===== config.mk =====
export PLATFORM = ihp-sg13g2
export DESIGN_NAME = operand_load_controller
export DESIGN_NICKNAME = d
export VERILOG_FILES = /design/src/rtl/data_types_pkg.sv /design/src/rtl/operand_load_controller_index.sv /design/src/rtl/operand_load_controller.sv
export SDC_FILE = /design/constraint.sdc
export NUM_CORES = 1
export LEC_CHECK = 0
export BUFFER_PORTS_ARGS = -buffer_cell sg13g2_buf_2
export CORE_AREA = 20 20 83 86
export CTS_BUF_LIST = sg13g2_buf_2 sg13g2_buf_4 sg13g2_buf_8
export CTS_CLUSTER_DIAMETER = 50
export DETAILED_ROUTE_END_ITERATION = 8
export DIE_AREA = 0 0 103 106
export PLACE_DENSITY = 0.78
export SLEW_MARGIN = 20
export SYNTH_ARGS = -nofsm -noshare
export SYNTH_HDL_FRONTEND = slang
export SYNTH_SLANG_ARGS = --single-unit

===== constraint.sdc =====
create_clock -name clk -period 0.98 [get_ports clk]
set_input_delay 0.049 -clock clk [delete_from_list [all_inputs] [get_ports clk]]
set_output_delay 0.049 -clock clk [all_outputs]
set_load 0.01 [all_outputs]

===== src/rtl/data_types_pkg.sv =====
// Shared types for the operand load controller: FSM state encoding and the
// operand data width. `WIDTH is the shared data-width definition; it can be
// overridden on the command line, otherwise it defaults to 16.
`ifndef WIDTH
`define WIDTH 16
`endif

package data_types_pkg;

  localparam int DATA_W = `WIDTH;
  localparam int IDX_W  = 4;

  typedef enum logic [2:0] {
    IDLE    = 3'd0,
    LOAD_A  = 3'd1,
    LOAD_B  = 3'd2,
    COMPUTE = 3'd3,
    RESULT  = 3'd4
  } olc_state_e;

endpackage


===== src/rtl/operand_load_controller_index.sv =====
// matrix_index_counter: row-major (column-fastest) element index generator.
// One instance serves both operands: trans=0 walks ROWS x COLS (operand A),
// trans=1 walks COLS x ROWS (operand B). last flags the final element of the
// currently selected shape; advancing past it wraps to (0,0).
import data_types_pkg::*;

module matrix_index_counter #(
  parameter int ROWS = 4,
  parameter int COLS = 2
) (
  input  logic             clk,
  input  logic             rst,
  input  logic             clr,
  input  logic             adv,
  input  logic             trans,
  output logic [IDX_W-1:0] row,
  output logic [IDX_W-1:0] col,
  output logic             last
);

  logic [IDX_W-1:0] row_max, col_max;
  logic             col_end;

  assign row_max = trans ? IDX_W'(COLS - 1) : IDX_W'(ROWS - 1);
  assign col_max = trans ? IDX_W'(ROWS - 1) : IDX_W'(COLS - 1);
  assign col_end = (col == col_max);
  assign last    = col_end && (row == row_max);

  // Column advances every accepted element; row advances when the column wraps.
  always_ff @(posedge clk or negedge rst) begin
    if (!rst) begin
      row <= '0;
      col <= '0;
    end else if (clr) begin
      row <= '0;
      col <= '0;
    end else if (adv) begin
      if (col_end) begin
        col <= '0;
        row <= (row == row_max) ? '0 : row + 1'b1;
      end else begin
        col <= col + 1'b1;
      end
    end
  end

endmodule


===== src/rtl/operand_load_controller.sv =====
// operand_load_controller: streams operand A (N_ROWS x N_COLUMNS) then
// operand B (N_COLUMNS x N_ROWS) into matrix buffers, kicks the compute
// engine, and holds the result handshake until it is consumed.
// Optional feature macro: LOAD_TIMEOUT_EN enables a compute watchdog that
// raises a sticky error and returns to IDLE after TIMEOUT_CYCLES.
import data_types_pkg::*;

module operand_load_controller #(
  parameter int N_ROWS         = 4,
  parameter int N_COLUMNS      = 2,
  parameter int TIMEOUT_CYCLES = 1024
) (
  input  logic              clk,
  input  logic              rst,
  input  logic              start,
  input  logic              abort,
  input  logic [DATA_W-1:0] in_data,
  input  logic              in_valid,
  output logic              in_ready,
  output logic              a_we,
  output logic              b_we,
  output logic [IDX_W-1:0]  wr_row,
  output logic [IDX_W-1:0]  wr_col,
  output logic [DATA_W-1:0] wr_data,
  output logic              comp_start,
  input  logic              comp_done,
  output logic              res_valid,
  input  logic              res_ready,
  output logic              busy,
  output logic              error
);

  olc_state_e state, state_nxt;
  logic       accept, idx_last, idx_clr, start_acc, timeout;

  // Abort cancels any beat in flight, so it also gates acceptance.
  assign accept    = in_valid && in_ready && !abort;
  assign start_acc = (state == IDLE) && start && !abort;
  assign idx_clr   = abort || ((state != LOAD_A) && (state != LOAD_B));

  matrix_index_counter #(
    .ROWS (N_ROWS),
    .COLS (N_COLUMNS)
  ) u_idx (
    .clk   (clk),
    .rst   (rst),
    .clr   (idx_clr),
    .adv   (accept),
    .trans (state == LOAD_B),
    .row   (wr_row),
    .col   (wr_col),
    .last  (idx_last)
  );

`ifdef LOAD_TIMEOUT_EN
  localparam int TW = $clog2(TIMEOUT_CYCLES + 1);
  logic [TW-1:0] tcnt;

  assign timeout = (state == COMPUTE) && !comp_done && (tcnt == TW'(TIMEOUT_CYCLES - 1));

  // Watchdog counts cycles spent in COMPUTE; restarts from zero on every entry.
  always_ff @(posedge clk or negedge rst) begin
    if (!rst)                              tcnt <= '0;
    else if ((state == COMPUTE) && !abort) tcnt <= tcnt + 1'b1;
    else                                   tcnt <= '0;
  end

  // Sticky error: set on watchdog expiry, cleared only by the next accepted start.
  always_ff @(posedge clk or negedge rst) begin
    if (!rst)                   error <= 1'b0;
    else if (start_acc)         error <= 1'b0;
    else if (timeout && !abort) error <= 1'b1;
  end
`else
  assign timeout = 1'b0;
  assign error   = 1'b0;
`endif

  // State register.
  always_ff @(posedge clk or negedge rst) begin
    if (!rst) state <= IDLE;
    else      state <= state_nxt;
  end

  // Next-state logic; abort overrides everything else.
  always_comb begin
    state_nxt = state;
    case (state)
      IDLE:    if (start)               state_nxt = LOAD_A;
      LOAD_A:  if (accept && idx_last)  state_nxt = LOAD_B;
      LOAD_B:  if (accept && idx_last)  state_nxt = COMPUTE;
      COMPUTE: if (comp_done)           state_nxt = RESULT;
               else if (timeout)        state_nxt = IDLE;
      RESULT:  if (res_ready)           state_nxt = IDLE;
      default:                          state_nxt = IDLE;
    endcase
    if (abort) state_nxt = IDLE;
  end

  // Registered one-cycle kick on entry to COMPUTE.
  always_ff @(posedge clk or negedge rst) begin
    if (!rst) comp_start <= 1'b0;
    else      comp_start <= (state != COMPUTE) && (state_nxt == COMPUTE);
  end

  // Output decode; write strobes are combinational on the accepted beat.
  always_comb begin
    in_ready  = (state == LOAD_A) || (state == LOAD_B);
    a_we      = accept && (state == LOAD_A);
    b_we      = accept && (state == LOAD_B);
    wr_data   = accept ? in_data : '0;
    res_valid = (state == RESULT);
    busy      = (state != IDLE);
  end

endmodule


# Yosys cells after proc, flatten, opt, wreduce, memory -nomap -nowiden
# Cells that the tools add are included.
[classes]
n_mux = 17
reduce_logical = 16
shift = 0
order_cmp = 0
bitwise = 0
n_addsub = 2
multipliers = 0
eq_ne = 10
div = 0
[ops]
columns = ["operator", "count"]
rows = [
  ["$mux W4", 7],
  ["$mux W3", 6],
  ["$mux W16", 1],
  ["$pmux W3 S5", 1],
  ["$eq A3 B2 Y1 const B", 3],
  ["$add A4 B1 Y4 const B", 2],
  ["$eq A4 B4 Y1", 2],
  ["$logic_and A1 B1 Y1", 8],
  ["$ne A3 B2 Y1 const B", 2],
  ["$mux W2", 2],
  ["$reduce_bool A2 Y1", 2],
  ["$eq A3 B1 Y1 const B", 1],
  ["$eq A3 B3 Y1 const B", 1],
  ["$logic_not A3 Y1", 1],
  ["$ne A3 B1 Y1 const B", 1],
  ["$reduce_bool A3 Y1", 1],
  ["$logic_or A1 B1 Y1", 2],
  ["$reduce_and A2 Y1", 1],
  ["$logic_not A1 Y1", 1],
]
[word_totals]
latchBits = 0
ramBits = 0
output_inout_bits = 31
in_bits = 23
reg_bits = 12
romBits = 0
memories = 0
word_cells = 49

# Logic depth before layout (Yosys ltp)
# Gate-level depths: netlist of run 1.
[logic_depth]
ltp_word = 10
mapped_depth = 6
mapped_depth_nobuf = 5

# Cells and area by module
# From an unflattened synthesis of run 1, not the netlist that was laid out.
[hier_totals]
hier_cells = 98
hier_area_um2 = 1473.3
[modules_own_cells]
columns = ["mod", "cells_per_inst", "instances", "area_per_inst_um2"]
rows = [
  ["matrix_index_counter", 45, 1, 780.2],
  ["operand_load_controller", 53, 1, 693.1],
]

# Least setup slack after synthesis of run 1
# Ideal clock, no wire load.
[synth_path]
kind = "flip-flop to flip-flop"
from = "reg state[0]"
to = "reg state[0]"
arrival_time_ns = 0.935
n_path_buf = 1
path_slack_ns = -0.073
t_required_ns = 0.862
stages_incl_launch_ff = 7
synth_period_minus_slack_ns = 1.053
path_cell_list = "dfrbpq_1 buf_4 xnor2_1 nor3_2 nand4_1 a21o_1 mux2_1"
[synth_between]
elab_chain_len = 8
[synth_lines]
columns = ["element", "line", "text"]
rows = [
  ["start: declaration", "operand_load_controller.sv:33", "olc_state_e state, state_nxt;"],
  ["start signal: assignment", "operand_load_controller.sv:82", "else state <= state_nxt;"],
  ["$eq A3 B2 Y1 / $eq A3 B1 Y1 (equally long branches)", "operand_load_controller.sv:49, operand_load_controller.sv:88, operand_load_controller.sv:108", ""],
  ["$mux W2 (tied with other cells)", "operand_load_controller_index.sv:25", "assign col_max = trans ? IDX_W'(ROWS - 1) : IDX_W'(COLS - 1);"],
  ["$eq A4 B4 Y1 (tied with other cells)", "operand_load_controller_index.sv:26", "assign col_end = (col == col_max);"],
  ["$logic_and A1 B1 Y1 (on tied branches)", "operand_load_controller_index.sv:27, operand_load_controller.sv:37", ""],
  ["$logic_and A1 B1 Y1", "operand_load_controller.sv:90, operand_load_controller.sv:91", ""],
  ["$mux W3 (on tied branches)", "operand_load_controller.sv:91, operand_load_controller.sv:90", ""],
  ["$pmux W3 S5 (*)", "operand_load_controller.sv:88", "case (state)"],
  ["$mux W3 (*)", "operand_load_controller.sv:97", "if (abort) state_nxt = IDLE;"],
  ["via state_nxt[0]", "operand_load_controller.sv:33", ""],
]
# The timed path passes the listed nets; every way through them passes the cells marked *.
# A chain may end at the register's enable or synchronous reset.

# Worst setup path in the final report of run 1
[layout_path]
from = "reg state[1]"
to = "reg state[0]"
# The elaborated chain is that of the path after synthesis.

==> results.md, run 1 <==
- Cell row count: 16
- Metal4 wire len: 194 um
- N_diodes: 0
- Maxcap violations: 0
- Reg2Reg Depth: 7
- Clock slew at reported path FFs: 0.07 ns
- Cells after Synth: 104
- Final Cycle Share: 122%
- Commonest non-fill, non-tap cell in the layout: buf_2
- Input/output buffers: 52
- Hold WC Path Type: input port to flip-flop
- Worst Hold Slack: 0.0743 ns
- TAP cells: 0
- Cell Pwr Density: 412 nW/um^2
- Root buf cell: buf_2
- Initial antenna violation count: 0
- Detailed-route wire length per cell: 24.8 um
- Most used cell, CP: buf_1
- Max Slew Vio Count: 0
- Num CTS Buffers: 3
- Clk sinks: 12
- Final hold vios: 0
- WP data arrival: 1.27 ns
- Hold Crit Start: res_ready
- CP Max Fanout: 3
- Routed WL: 4840 um
- Worst-margin pin slew: 0.214 ns
- Crit path largest cell delay: 0.21 ns
- WL Metal2: 2480 um
- RSZ-0062 raised after global routing: yes
- Synth warn: 1
- HPWL Detailed: 3630 um
- Pins over their fanout limit: 0
- CTS tree: built
- Part of the Yosys area used for sequential elements: 40.8%
- Slew Limit Headroom: 91.5%
- Core Area: 3770 um^2
- Vias in the first global route: 1009
- Clk Latency, worst-skew pair: 0.18 ns
- Via density: 5.33
- Crit. End Element: flip-flop
- Setup violations, final: 25
- Worst r2r src: state[1]
- Worst Hold Path EP: state[2]
- Final Util: 61.7%
- Nets: 220
- Failing checks: setup timing
- Final min period: 1.20 ns
- Share of cells above drive strength 1: 43.1%
- Post-synthesis cell area: 1440 um^2
- Setup ws final: -0.220 ns
- Commonest non-fill, non-tap cells in the layout: 65 x buf_2, 25 x buf_1, 18 x and2_1
- Routed vias: 1040
- Yosys cell types: 25
- Sw Pwr: 167 uW
- Syn-to-layout area delta: 61.5%
- Seq pwr share: 69.3%
- DR DRC count: 0
- Place WS: -0.0233 ns
- R2R setup slack: -0.22 ns
- Die width: 103 um
- Metal3 WL post-DR: 2160 um
- CP Class: flip-flop to flip-flop
- GPL Wtd Cong: 0.598
- Logic pwr share: 13.6%
- DRT antenna net count: 0
- Hold depth: 3
- Crit-path cells: xnor2_1 > buf_1 > nor3_2 > buf_1 > nand4_1 > a21o_1 > mux2_1
- Tot GR Track Use: 5.90%
- Initial DRC count: 106
- Max frequency: 833 MHz
- Setup TNS: -2.97 ns
- Synth Net Count: 127
- H-tree levels: 1
- Pin count of the biggest net entering global routing: 9
- Worst path required time: 1.05 ns
- Maximum vdd drop: 5540 uV
- Crit start category: flip-flop
- Worst reg2reg endpoint: state[0]
- Die height: 106 um
- Initial Utilization: 38.2%
- # IOs: 54
- Crit-path slowest cell: dfrbpq_2
- Int Pwr: 793 uW
- Avg Cell Area, Syn: 13.9 um^2
- Yosys reg bits: 12
- Pre-antenna DRT Iters: 4
- Max clock buf depth: 2
- Status: complete, but fails checks
- Remaining Overflow, GRT: 0
- Die area: 10900 um^2
- Static Leak: 107 nW
- Sw frac: 17.4%
- Worst clock skew: 0.00758 ns
- Power share of the clock group: 17.1%
- First-pass GRT wire length: 6860 um
==> worst max-delay path: cells and delay by family, from the launching register on <==
kind,cells,cell delay (ns)
AOI/OAI and AO/OA,1,0.19
xor gates and xnor gates,1,0.10
buffers and inverters,2,0.20
DFF,1,0.21
muxes,1,0.14
and+or+nand+nor,2,0.25
==> metal layers <==
metal | part of all wire (%) | global-route usage, % | up-vias
Metal1 | - | - | 536
Metal4 | 4.0 | 0.368 | 0
Metal5 | 0 | 0 | -
Metal2 | 51 | 15.4 | 472
Metal3 | 45 | 8.82 | 32
==> through the flow <==
stage | area, um^2 | cells | power, mW
2_1_floorplan | 1450 | 104 | 0.720
3_3_place_gp | 2060 | 175 | 0.781
3_5_place_dp | 2060 | 175 | 0.785
4_1_cts | 2240 | 189 | 0.959
5_1_grt | 2330 | 195 | 0.995
6_report | 2330 | 195 | 0.960
==> sequential cells by signal, indices dropped and copies added, names as in the netlist <==
| name | count |
|---|---|
| u_idx.row | 4 |
| state | 3 |
| comp_start | 1 |
| u_idx.col | 4 |
==> Yosys cell counts <==
| master | count | area share (%) |
|---|---|---|
| or2_1 | 2 | 1.3 |
| tielo | 1 | 0.50 |
| a21o_1 | 1 | 0.88 |
| a21oi_1 | 8 | 5.0 |
| nor3_1 | 2 | 1.3 |
| nor2_1 | 14 | 7.0 |
| nand2b_1 | 5 | 3.1 |
| buf_4 | 1 | 1.0 |
| nand2_1 | 6 | 3.0 |
| mux2_1 | 1 | 1.3 |
| buf_1 | 2 | 1.0 |
| inv_1 | 4 | 1.5 |
| nor4_1 | 1 | 0.75 |
| o21ai_1 | 8 | 5.0 |
| nand3_1 | 4 | 2.5 |
| or4_1 | 1 | 1.0 |
| xnor2_1 | 3 | 3.0 |
| and2_1 | 18 | 11 |
| nand3b_1 | 4 | 3.5 |
| nor3_2 | 1 | 1.1 |
| xor2_1 | 1 | 1.0 |
| dfrbpq_1 | 12 | 41 |
| or3_1 | 1 | 0.88 |
| nor2b_1 | 1 | 0.63 |
| nand4_1 | 2 | 1.5 |
==> area by class of cell <==
class	count	area [um^2]
clock buffers	3	27.2
repair buffers	91	831
tie cells	1	7.26
multi-input cells	84	844
flip-flops and latches	12	597
inverters	4	23.6
fillers	199	1440
==> power by group through the flow <==
stage	sequential (mW)	clock, mW	combinational (mW)
2_1_floorplan	0.677	0	0.0429
3_3_place_gp	0.678	0	0.103
3_5_place_dp	0.678	0	0.106
4_1_cts	0.664	0.175	0.120
5_1_grt	0.663	0.191	0.141
6_report	0.665	0.164	0.131
==> logic make-up (layout without fill, tap and decap cells) <==
| kind of cell | Yosys count | count (layout) | share of synthesized area, % |
|---|---|---|---|
| AO/OA/AOI/OAI | 17 | 17 | 10.9 |
| multiplexers | 1 | 1 | 1.26 |
| buffers and inverters | 7 | 98 | 3.52 |
| AND/OR/NAND/NOR | 62 | 62 | 39.0 |
| other | 1 | 1 | 0.503 |
| flip-flops | 12 | 12 | 40.8 |
| XOR/XNOR | 4 | 4 | 4.03 |
==> what timing repair did <==
item,CTS,global route
hold buffers,0,1
hold endpoints to repair,0,1
gates resized for setup,19,9
cloned,0,0
setup buffers,11,5
pin swaps,21,6
endpoints found under the setup margin,23,30
==> worst max path at each step <==
| stage | from | slack (ns) | to | depth (start not counted) |
|---|---|---|---|---|
| finish | state[1] | -0.22 | state[0] | 7 |
| global route | state[1] | -0.24 | state[0] | 7 |
| CTS | state[1] | -0.1 | a_we | 6 |
| detailed placement | state[2] | -0.02 | u_idx.row[2] | 6 |
| global placement | state[0] | -0.004 | state[0] | 5 |
| floorplan | state[0] | -0.06 | state[0] | 6 |
No activity file was read; power rests on OpenSTA's default activity.
==> run 2: changes to the inputs <==
--- a/config.mk
+++ b/config.mk
@@ -6,11 +6,11 @@
 export NUM_CORES = 1
 export LEC_CHECK = 0
 export BUFFER_PORTS_ARGS = -buffer_cell sg13g2_buf_2
-export CORE_AREA = 20 20 83 86
+export CORE_AREA = 24 24 87 90
 export CTS_BUF_LIST = sg13g2_buf_2 sg13g2_buf_4 sg13g2_buf_8
 export CTS_CLUSTER_DIAMETER = 50
 export DETAILED_ROUTE_END_ITERATION = 8
-export DIE_AREA = 0 0 103 106
+export DIE_AREA = 0 0 111 114
 export PLACE_DENSITY = 0.78
 export SLEW_MARGIN = 20
 export SYNTH_ARGS = -nofsm -noshare
==> run 2 against run 1 <==
The run still ends with setup timing unresolved. Power up 2.3%. Routed wire length up 0.89%. Worst hold slack worse by 0.056 ns. Setup slack better by 0.12 ns. Sequential cell count unchanged. Sequential power about the same. Via count up 1.3%. Count of clock-buffer cells in the layout up 1. Maximum frequency up 11%.
==> results.md, run 2 (synthesis gave the netlist of run 1 again) <==
- Final hold vios: 0
- Max Slew Vio Count: 0
- Vias in the first global route: 1074
- Crit-path cells: buf_1 > nand2b_1 > nor3_2 > o21ai_1 > buf_2 > or4_1 > a21oi_2
- WP data arrival: 1.14 ns
- Pins over their fanout limit: 0
- Input/output buffers: 52
- N_diodes: 0
- H-tree levels: 1
- Root buf cell: buf_2
- R2R setup slack: -0.11 ns
- Initial Utilization: 37.9%
- Cell Pwr Density: 402 nW/um^2
- Share of cells above drive strength 1: 42.1%
- DRT antenna net count: 0
- First-pass GRT wire length: 7350 um
- Clk Latency, worst-skew pair: 0.17 ns
- Initial antenna violation count: 0
- RSZ-0062 raised after global routing: yes
- Pre-antenna DRT Iters: 4
- Routed vias: 1054
- Largest regs: u_idx.col x4, u_idx.row x4, state x3
- Final Cycle Share: 111%
- HPWL Detailed: 3720 um
- Crit path largest cell delay: 0.21 ns
- Remaining Overflow, GRT: 0
- Worst reg2reg endpoint: u_idx.row[2]
- CP Max Fanout: 6
- Tot GR Track Use: 5.44%
- Setup violations, final: 24
- CTS tree: built
- Storage element area: 597 um^2
- Max frequency: 921 MHz
- Nets: 226
- Status: complete, but fails checks
- Worst Hold Slack: 0.0187 ns
- CP Class: flip-flop to flip-flop
- # IOs: 54
- Clock slew at reported path FFs: 0.07 ns
- Worst path required time: 1.03 ns
- Worst-margin pin slew: 0.183 ns
- Cell row count: 16
- Crit-path leading delay family: simple AND/OR/NAND/NOR gates
- Hold depth: 2
- Maxcap violations: 0
- Max clock buf depth: 2
- Crit start category: flip-flop
- Worst r2r src: state[1]
- Buffers & Inverters on Critical Path: 2
- Commonest non-fill, non-tap cells in the layout: 61 x buf_2, 34 x buf_1, 18 x and2_1
- Crit-path slowest cell: dfrbpq_2
- Worst clock skew: 0.00468 ns
- Syn-to-layout area delta: 69.4%
- Core Area: 3800 um^2
- Setup ws final: -0.105 ns
- Maximum vdd drop: 7530 uV
- Failing checks: setup timing
- DR DRC count: 0
- Commonest non-fill, non-tap cell in the layout: buf_2
- Static Leak: 105 nW
- Crit. End Element: flip-flop
- Detailed-route wire length per cell: 24.2 um
- Via density: 5.22
- Reg2Reg Depth: 7
- Slew Limit Headroom: 92.7%
- TAP cells: 0
- Die height: 114 um
- Hold WC Path Type: input port to flip-flop
- Multi-input logic area: 853 um^2
- Hold Crit Start: abort
- Die area: 12700 um^2
- # fillers: 192
- Final std cells w/o fill: 202
- Final min period: 1.09 ns
- Initial DRC count: 62
- Worst Hold Path EP: state[2]
- Pin count of the biggest net entering global routing: 9
- Die width: 111 um
- GPL Wtd Cong: 0.649
- Num CTS Buffers: 3
- Setup TNS: -1.58 ns
- Inst Count DP: 176
- Clk sinks: 12
- Routed WL: 4880 um
[run 2: area by class of cell]
cell class / instances / share of cell area, %
clock buffers: 4 / 1.48
repair buffers: 97 / 37.9
tie cells: 1 / 0.297
inverters: 4 / 0.965
multi-input cells: 84 / 34.9
flip-flops and latches: 12 / 24.4
[run 2: where the power goes]
part,internal [mW],switching (mW)
Clock,0.0805,0.0964
Combinational,0.0771,0.0628
Sequential,0.663,0.00255
[run 2: per-stage QoR]
stage / utilization (%) / cell area (um^2) / total power [mW] / setup slack [ns]
floorplan: - / 1450 / 0.720 / -0.0565
global placement: 54.3 / 2060 / 0.783 / 0.0209
detailed placement: 54.3 / 2060 / 0.786 / -0.0268
CTS: 62.8 / 2390 / 0.983 / -0.0863
global route: 64.3 / 2440 / 1.02 / -0.195
finish: 64.3 / 2440 / 0.982 / -0.105
[run 2: worst max path at each step]
stage	startpoint	end	cells after the start
final	state[1]	u_idx.row[2]	7
after global routing	state[1]	state[1]	6
after CTS	state[1]	state[0]	6
after detailed placement	state[0]	wr_data[13]	6
after global placement	state[0]	wr_data[8]	6
after floorplan	state[0]	state[0]	6
[run 2: what timing repair did]
action / CTS / global route
setup buffers: 20 / 9
resized for setup: 21 / 9
pin swaps: 23 / 8
cloned: 0 / 0
hold buffers: 0 / 0
setup endpoints to repair: 24 / 28
[run 2: worst register-to-register path: stages (launching register included)]
cell      delay [ns]
dfrbpq_2        0.21
buf_1           0.09
nand2b_1        0.11
nor3_2          0.14
o21ai_1         0.09
buf_2           0.11
or4_1           0.17
a21oi_2         0.06
[run 2: per-layer routing]
layer	part of all wire, %	wire length [um]	vias to the layer above	track usage, %
Metal1	-	-	552	-
Metal2	49	2390	470	13.6
Metal3	47	2300	32	8.50
Metal4	4.1	199	0	0.386
Metal5	0	0	-	0
==> run 3: changes to the inputs <==
--- a/config.mk
+++ b/config.mk
@@ -11,7 +11,7 @@
 export CTS_CLUSTER_DIAMETER = 50
 export DETAILED_ROUTE_END_ITERATION = 8
 export DIE_AREA = 0 0 111 114
-export PLACE_DENSITY = 0.78
+export PLACE_DENSITY = 0.71
 export SLEW_MARGIN = 20
 export SYNTH_ARGS = -nofsm -noshare
 export SYNTH_HDL_FRONTEND = slang
==> run 3 against run 2 <==
The run still ends with setup timing unresolved. Utilization is 0.095 points higher. Final area increased by 0.15%. Die area unchanged. Critical path type unchanged. First-iteration DRC count rose by 73%. Setup slack lost 0.0012 ns. Register-to-register slack is essentially flat. Largest power group unchanged. Sequential cell count stayed put.
==> results.md, run 3 (synthesis gave the netlist of run 1 again) <==
- Hold Crit Start: abort
- WP data arrival: 1.15 ns
- Via density: 5.40
- Worst r2r src: state[1]
- CTS tree: built
- Max Slew Vio Count: 0
- Clock slew at reported path FFs: 0.07 ns
- Metal4 wire len: 158 um
- Root buf cell: buf_2
- Crit-path cells: buf_1 > nor2b_2 > buf_2 > nand2_2 > nand3b_1 > a21o_1 > mux2_1
- Worst Hold Path EP: state[2]
- Crit. End Element: flip-flop
- Hold depth: 2
- Initial Utilization: 37.9%
- Crit-path leading delay family: simple AND/OR/NAND/NOR gates
- Hold WC Path Type: input port to flip-flop
- Metal3 WL post-DR: 2390 um
- Status: complete, but fails checks
- N_diodes: 0
- CP Class: flip-flop to flip-flop
- Setup TNS: -1.72 ns
- Final Cycle Share: 111%
- Logic pwr share: 14.8%
- Routed WL: 4970 um
- Cell row count: 16
- Setup violations, final: 27
- DRT antenna net count: 0
- Sw Pwr: 173 uW
- Die height: 114 um
- Crit-path slowest cell: dfrbpq_2
- Share of cells above drive strength 1: 45.0%
- Static Leak: 106 nW
- Sw frac: 17.3%
- GPL Wtd Cong: 0.659
- Commonest non-fill, non-tap cells in the layout: 63 x buf_2, 32 x buf_1, 18 x and2_1
- Worst reg2reg endpoint: state[0]
- Core Area: 3800 um^2
- Syn-to-layout area delta: 69.7%
- Final min period: 1.09 ns
- First-pass GRT wire length: 7470 um
- Post-DP Area: 2060 um^2
- WL Metal2: 2420 um
- # IOs: 54
- Power share of the clock group: 18.5%
- R2R setup slack: -0.11 ns
- Routed vias: 1091
- Nets: 226
- Max clock buf depth: 2
- DR DRC count: 0
- Commonest non-fill, non-tap cell in the layout: buf_2
- Seq pwr share: 66.7%
- Worst path required time: 1.04 ns
- Initial antenna violation count: 0
- # fillers: 189
- RSZ-0062 raised after global routing: yes
- Buffers & Inverters on Critical Path: 2
- Maximum vdd drop: 7050 uV
- Clk Latency, worst-skew pair: 0.17 ns
- HPWL Detailed: 3790 um
- Pins over their fanout limit: 0
- Largest regs: u_idx.col x4, u_idx.row x4, state x3
- Slew Limit Headroom: 92.6%
- TAP cells: 0
- Place WS: -0.0588 ns
- Max frequency: 920 MHz
- Cell Pwr Density: 407 nW/um^2
- Setup ws final: -0.107 ns
- Tot GR Track Use: 5.32%
- Crit path largest cell delay: 0.22 ns
- Crit start category: flip-flop
- Remaining Overflow, GRT: 0
- Die area: 12700 um^2
- Pre-antenna DRT Iters: 4
- Detailed-route wire length per cell: 24.6 um
- H-tree levels: 1
- Final hold vios: 0
- Die width: 111 um
- Final instance area: 2450 um^2
- Input/output buffers: 52
- Worst clock skew: 0.00269 ns
- CP Max Fanout: 4
- Vias in the first global route: 1107
- Initial DRC count: 107
- Worst-margin pin slew: 0.186 ns
- Pin count of the biggest net entering global routing: 9
- Num CTS Buffers: 3
- Maxcap violations: 0
- Reg2Reg Depth: 7
- Clk sinks: 12
- Failing checks: setup timing
- Int Pwr: 824 uW
run 3: worst reg2reg max path: stages (launching register included):
cell      delay, ns
dfrbpq_2       0.22
buf_1          0.09
nor2b_2        0.13
buf_2          0.10
nand2_2        0.07
nand3b_1       0.05
a21o_1         0.14
mux2_1         0.17
run 3: metrics by stage:
stage | hold slack, ns | util [%] | cells | total power, mW
after CTS | 0.00880 | 61.7 | 204 | 0.981
after global routing | 0.00901 | 64.4 | 202 | 1.03
final | 0.00958 | 64.4 | 202 | 0.997
after global placement | 0.189 | 54.3 | 176 | 0.783
after detailed placement | 0.186 | 54.3 | 176 | 0.786
after floorplan | 0.102 | - | 104 | 0.720
run 3: layout make-up:
type	count	area [um^2]	area share, %
Sequential cell	12	597	24.4
Inverter	4	27.2	1.11
Tie cell	1	7.26	0.297
Timing Repair Buffer	97	909	37.1
Clock buffer	4	36.3	1.48
Multi-Input combinational cell	84	871	35.6
run 3: timing repair:
item / 4_1_cts / 5_1_grt
pin swaps: 17 / 19
endpoints found under the hold margin: 0 / 0
endpoints found under the setup margin: 23 / 30
gates cloned: 0 / 0
hold buffers: 0 / 0
resized for setup: 16 / 20
setup buffers: 25 / 6
run 3: metal layers:
metal | vias to the layer above | part of all wire (%) | GRT usage [%]
Metal5 | - | 0 | 0
Metal4 | 0 | 3.2 | 0
Metal2 | 503 | 49 | 12.8
Metal3 | 32 | 48 | 8.98
Metal1 | 556 | - | -
run 3: worst max path at each step:
| stage | startpoint | to | slack [ns] | cells after the start |
|---|---|---|---|---|
| after floorplan | state[0] | state[0] | -0.06 | 6 |
| after CTS | state[2] | wr_data[0] | -0.06 | 6 |
| after detailed placement | state[1] | u_idx.row[3] | -0.06 | 6 |
| final | state[1] | state[0] | -0.11 | 7 |
| after global placement | state[0] | state[1] | -0.04 | 5 |
| after global routing | state[1] | b_we | -0.17 | 7 |
run 3: power by group through the flow:
stage,registers (mW),clock network [mW],logic (mW)
2_1_floorplan,0.677,0,0.0429
3_3_place_gp,0.678,0,0.105
3_5_place_dp,0.678,0,0.107
4_1_cts,0.664,0.188,0.129
5_1_grt,0.663,0.205,0.162
6_report,0.665,0.184,0.148
